===== src/rtl/keccak_squeeze_serializer.sv =====
// Captures a permuted 5x5x64 Keccak state and streams its rate lanes, one lane per handshake, re-requesting states until the lane count is met.
// Optional SQUEEZE_ZEROIZE_EN clears the capture register and lane_o at block/request exit.
module keccak_squeeze_serializer #(
  parameter int RATE_LANES = 17,
  parameter int LEN_W      = 16
) (
  input  logic                     clk,
  input  logic                     rst_n,
  input  logic                     start_i,
  input  logic [LEN_W-1:0]         req_lanes_i,
  input  logic                     state_valid_i,
  output logic                     state_ready_o,
  input  logic [4:0][4:0][63:0]    state_array_in,
  output logic [63:0]              lane_o,
  output logic                     lane_valid_o,
  input  logic                     lane_ready_i,
  output logic                     lane_last_o,
  output logic                     busy_o,
  output logic                     done_o
);

  typedef enum logic [1:0] {IDLE, WAIT_STATE, STREAM} state_t;

  localparam logic [4:0]       LAST_IDX = 5'(RATE_LANES - 1);
  localparam logic [LEN_W-1:0] ONE      = LEN_W'(1);

  state_t                  state;
  logic [LEN_W-1:0]        remaining;
  logic [4:0]              lane_idx;
  logic [2:0]              lane_x;
  logic [2:0]              lane_y;
  logic [4:0][4:0][63:0]   cap;

  logic [2:0]              nx_x;
  logic [2:0]              nx_y;
  logic [LEN_W-1:0]        rem_dec;
  logic                    accept;

  // x/y counters track lane_idx so the [i mod 5][i div 5] lookup needs no divider
  always_comb begin
    nx_x = lane_x + 3'd1;
    nx_y = lane_y;
    if (lane_x == 3'd4) begin
      nx_x = 3'd0;
      nx_y = lane_y + 3'd1;
    end
  end

  assign rem_dec = (remaining != '0) ? (remaining - ONE) : '0;
  assign accept  = (state == STREAM) && lane_valid_o && lane_ready_i;

  always_ff @(posedge clk or negedge rst_n) begin
    if (!rst_n) begin
      state         <= IDLE;
      remaining     <= '0;
      lane_idx      <= '0;
      lane_x        <= '0;
      lane_y        <= '0;
      cap           <= '0;
      lane_o        <= '0;
      lane_valid_o  <= 1'b0;
      lane_last_o   <= 1'b0;
      state_ready_o <= 1'b0;
      busy_o        <= 1'b0;
      done_o        <= 1'b0;
    end else begin
      done_o <= 1'b0;
      case (state)
        IDLE: begin
          if (start_i) begin
            if (req_lanes_i != '0) begin
              remaining     <= req_lanes_i;
              state         <= WAIT_STATE;
              state_ready_o <= 1'b1;
              busy_o        <= 1'b1;
            end else begin
              done_o <= 1'b1;
            end
          end
        end
        WAIT_STATE: begin
          if (state_valid_i && state_ready_o) begin
            cap           <= state_array_in;
            lane_idx      <= '0;
            lane_x        <= '0;
            lane_y        <= '0;
            lane_o        <= state_array_in[0][0];
            lane_valid_o  <= 1'b1;
            lane_last_o   <= (remaining == ONE);
            state_ready_o <= 1'b0;
            state         <= STREAM;
          end
        end
        STREAM: begin
          if (accept) begin
            remaining <= rem_dec;
            lane_idx  <= lane_idx + 5'd1;
            if (rem_dec == '0) begin
              state        <= IDLE;
              lane_valid_o <= 1'b0;
              lane_last_o  <= 1'b0;
              busy_o       <= 1'b0;
              done_o       <= 1'b1;
`ifdef SQUEEZE_ZEROIZE_EN
              cap          <= '0;
              lane_o       <= '0;
`endif
            end else if (lane_idx == LAST_IDX) begin
              state         <= WAIT_STATE;
              lane_valid_o  <= 1'b0;
              lane_last_o   <= 1'b0;
              state_ready_o <= 1'b1;
`ifdef SQUEEZE_ZEROIZE_EN
              cap           <= '0;
              lane_o        <= '0;
`endif
            end else begin
              lane_x      <= nx_x;
              lane_y      <= nx_y;
              lane_o      <= cap[nx_x][nx_y];
              lane_last_o <= (rem_dec == ONE);
            end
          end
        end
        default: state <= IDLE;
      endcase
    end
  end

endmodule


===== config.mk =====
export PLATFORM = asap7
export DESIGN_NAME = keccak_squeeze_serializer
export DESIGN_NICKNAME = d
export VERILOG_FILES = /design/src/rtl/keccak_squeeze_serializer.sv
export SDC_FILE = /design/constraint.sdc
export NUM_CORES = 2
export LEC_CHECK = 0
export BUFFER_PORTS_ARGS = -buffer_cell BUFx2_ASAP7_75t_R
export CORE_ASPECT_RATIO = 0.6
export CORE_MARGIN = 3
export CORE_UTILIZATION = 41
export CORNER = BC
export CTS_CLUSTER_SIZE = 28
export DETAILED_ROUTE_END_ITERATION = 7
export PLACE_DENSITY_LB_ADDON = 0.05
export SLEW_MARGIN = 20
export SYNTH_ARGS = -nofsm -noshare
export SYNTH_HDL_FRONTEND = slang
export SYNTH_SLANG_ARGS = --single-unit

===== constraint.sdc =====
# times in ps, capacitances in fF
create_clock -name clk -period 340 [get_ports clk]
set_input_delay 17 -clock clk [delete_from_list [all_inputs] [get_ports clk]]
set_output_delay 17 -clock clk [all_outputs]
set_load 2 [all_outputs]

==> results.ini <==
[layout]
final_common_cell = BUFx2
final_cell_mix = BUFx2 (7025), AO21x1 (1884), DFFASRHQNx1 (1698), TIEHIx1 (1698), NOR2x1 (1462)
final_util_pct = 62.24
drive_gt1_share_pct = 52.66
finalNetCount = 18490
synthToLayoutAreaGrowth_pct = 50.76
diodes = 0

[drt]
wl_microns = 63350
vias_per_cell = 7.713
wl_m3_microns = 26480
drtPass1Iterations = 6
antenna_left = 0
dr_total_vias = 134400
remaining_drc_errors = 0
wire_per_inst_microns = 3.636
dr_wl_m4_microns = 13130
wl_m2_microns = 19140
drt-initial-drc-count = 3878

[sta]
setup_tns_ps = -211.4
hold_viol = 1434
final-setup-viol-count = 31
min_period_over_period_pct = 107.0
layout_setup_ws_ps = -23.94
hold_ws_ps = -37.04
fmax_mhz = 2748
drv_slew = 0
slew_headroom_pct = 18.58
period_needed_ps = 363.9
rsz0062_at_grt = true
clock_skew_ps = 14.05
worstMarginPinSlew_ps = 260.5

[global_routing]
grt_start_max_net_pins = 99
gr-usage-all-layers_pct = 17.99
grt_pass1_vias = 99970
grt_pass1_wl_microns = 79170
grt-ovfl-total = 0

[setup_path]
worst_setup_path_start_kind = flip-flop
cp.arrival_ps = 435
critPathKind = reg2reg
path_cells = BUFx6f -> BUFx6f -> OAI21x1 -> AO221x1 -> AND3x1 -> OA21x2 -> OA22x2 -> AO21x1
worstPathRequired_ps = 411
max_stage_delay_ps = 67
worstPathMaxFanout = 55
cpMostUsedCell = BUFx6f
cpMaxStageDelayCell = OAI21x1
end_kind = flip-flop

[power_and_ir_drop]
p_sw_w = 0.01968
leakagePower_nw = 963.3
comb_power_share_pct = 55.3
clock_power_share_pct = 13.0
pwr_density_cell_nw_per_um2 = 27280
vdd_ir_drop_max_v = 0.01134
internal-power_w = 0.03275
p_seq_share_pct = 31.7
swShare_pct = 37.53

[min_path]
hp-class = in2reg

[die]
core_area_sq_um = 3088
num_rows = 159
start_util_pct = 41.28
die_h_microns = 49.19
die_w_microns = 77.99
die-area_sq_um = 3836
boundaryPins = 1690

[cts]
clock_sinks = 1698
clk_latency_ps = 96
cts_max_level = 3
cts_root_buffer = BUFx16f
cts_buffers = 85
cts.path.max_buffers = 3
cts_tree = built
clk_pin_slew_worst_paths_ps = 16

[run_status]
outcome = finished with violations
violations = negative hold slack, negative setup slack

[synth]
synth_compound_area_share_pct = 27.92
ys_seq_area_share_pct = 50.49
synthAdderAreaFrac_pct = 0
synth_area_sq_um = 1275
syn_inst = 8383
yosys_warnings = 1
ys_types = 42
synth_xor_area_share_pct = 0.1132
synth_comb_area_leader = compound AO/OA/AOI/OAI gates
syn_avg_cell_area_sq_um = 0.1521
ys_ff_latch = 1698
yosys.area_share.simple_pct = 16.11

[placed_design]
place_congestion = 0.6866
dp_hpwl_microns = 48040
port_buffers = 1689

[job]
drv_cap = 0

kinds of logic after synthesis:
| group | after synthesis |
|---|---|
| xor gates and xnor gates | 9 |
| DFF | 1698 |
| AOI/OAI and AO/OA | 3317 |
| and+or+nand+nor | 2327 |
| buffers and inverters | 1031 |
| other | 1 |
synth_stat cells (all sizes together):
cell          n  area share (%)
OA31          2           0.034
AOI21        76            0.70
OA221        11            0.20
OAI22        55            0.63
AO32         57            0.52
OR2          73            0.50
NAND3         2           0.025
OAI21       130             1.2
AO211        44            0.81
TIEHI         1          0.0034
AND5          5           0.059
AND2        379             2.6
BUF         780             4.5
AND3         81            0.56
OR4          66            0.53
AND4         15            0.12
OR3         132            0.91
AO31         15            0.27
AO22          3           0.031
XOR2          2           0.025
AO21       1886              13
AO221       248             2.8
OA211       406             3.7
OA21        156             1.2
OR5           2           0.018
XNOR2         7           0.088
NOR2       1464              10
OA22        132             1.5
AOI22         5           0.057
INV         251            0.86
DFFASRHQN  1698              50
AOI211       63            0.86
OA222        21            0.29
OA33          1           0.011
AO33          6           0.069
NAND2       108            0.74
worst paths after layout:
| kind | from | endpoint | slack, ps | cells past startpoint |
|---|---|---|---|---|
| max in group asynchronous | rst_n | cap[828] | 128 | 10 |
| hold reg to reg | lane_o[30] | lane_o[30] | 40 | 1 |
| hold / removal | state_array_in[1459] | cap[1459] | -37 | 4 |
| setup / recovery | lane_x[0] | lane_o[42] | -24 | 8 |
| setup reg to reg | lane_x[0] | lane_o[42] | -24 | 8 |
| min in group asynchronous | rst_n | cap[1014] | 13 | 7 |
critical path: cells and delay by family, from the launching register on:
family                 cells  cell delay (ps)
AOI/OAI and AO/OA          5              154
DFF                        1               47
and+or+nand+nor            1               25
buffers and inverters      2               40
state kept, by name, summed over array words and instances (netlist names), 2 cells and up:
signal	cells
lane_x	3
lane_o	64
lane_y	3
lane_idx	5
state	2
remaining	16
cap	1600
final cells by class:
class / count / area [sq um]
inverter: 251 / 11.07
tie: 1698 / 74.27
tap: 479 / 13.97
multi-input combinational: 5654 / 564.1
sequential: 1698 / 643.7
timing repair buffer: 7483 / 566.7
clock buffer: 122 / 43.32
fill: 16290 / 1166
clock inverter: 36 / 4.811
power by group through the flow:
stage	combinational [W]	clock [W]	sequential, W
4_1_cts	0.0255	0.00679	0.0165
3_3_place_gp	0.0229	0	0.0166
3_5_place_dp	0.0230	0	0.0166
5_1_grt	0.0296	0.00700	0.0167
6_report	0.0290	0.00682	0.0166
2_1_floorplan	0.0175	0	0.0159
layer usage:
layer  part of all wire [%]  GRT usage, %  vias to the layer above
M7                    0.014       0.02719                        -
M6                    0.087        0.1612                       48
M5                      7.2         8.608                       94
M4                       21         14.61                     2166
M3                       42         29.84                    14270
M2                       30         37.23                    73160
M1                        -             -                    44620
metrics by stage:
step                      setup slack [ps]  cells  power, W  cell area, sq um
after floorplan                      44.85  10080   0.03334              1349
after global placement              -4.215  11910   0.03958              1480
after detailed placement            -4.781  11910   0.03962              1480
after CTS                            1.444  14480   0.04877              1704
after global routing                -1.847  17420   0.05329              1922
final                               -23.94  17420   0.05243              1922
what timing repair did:
action                                  CTS  global route
resized for setup                         3            39
setup buffers                             1            25
setup endpoints to repair                 7            57
gates cloned                              0             6
endpoints found under the hold margin  2829          2038
pin swaps                                 4            30
hold buffers                           2416          2905
Note: power is estimated with default switching activity, not from simulation.
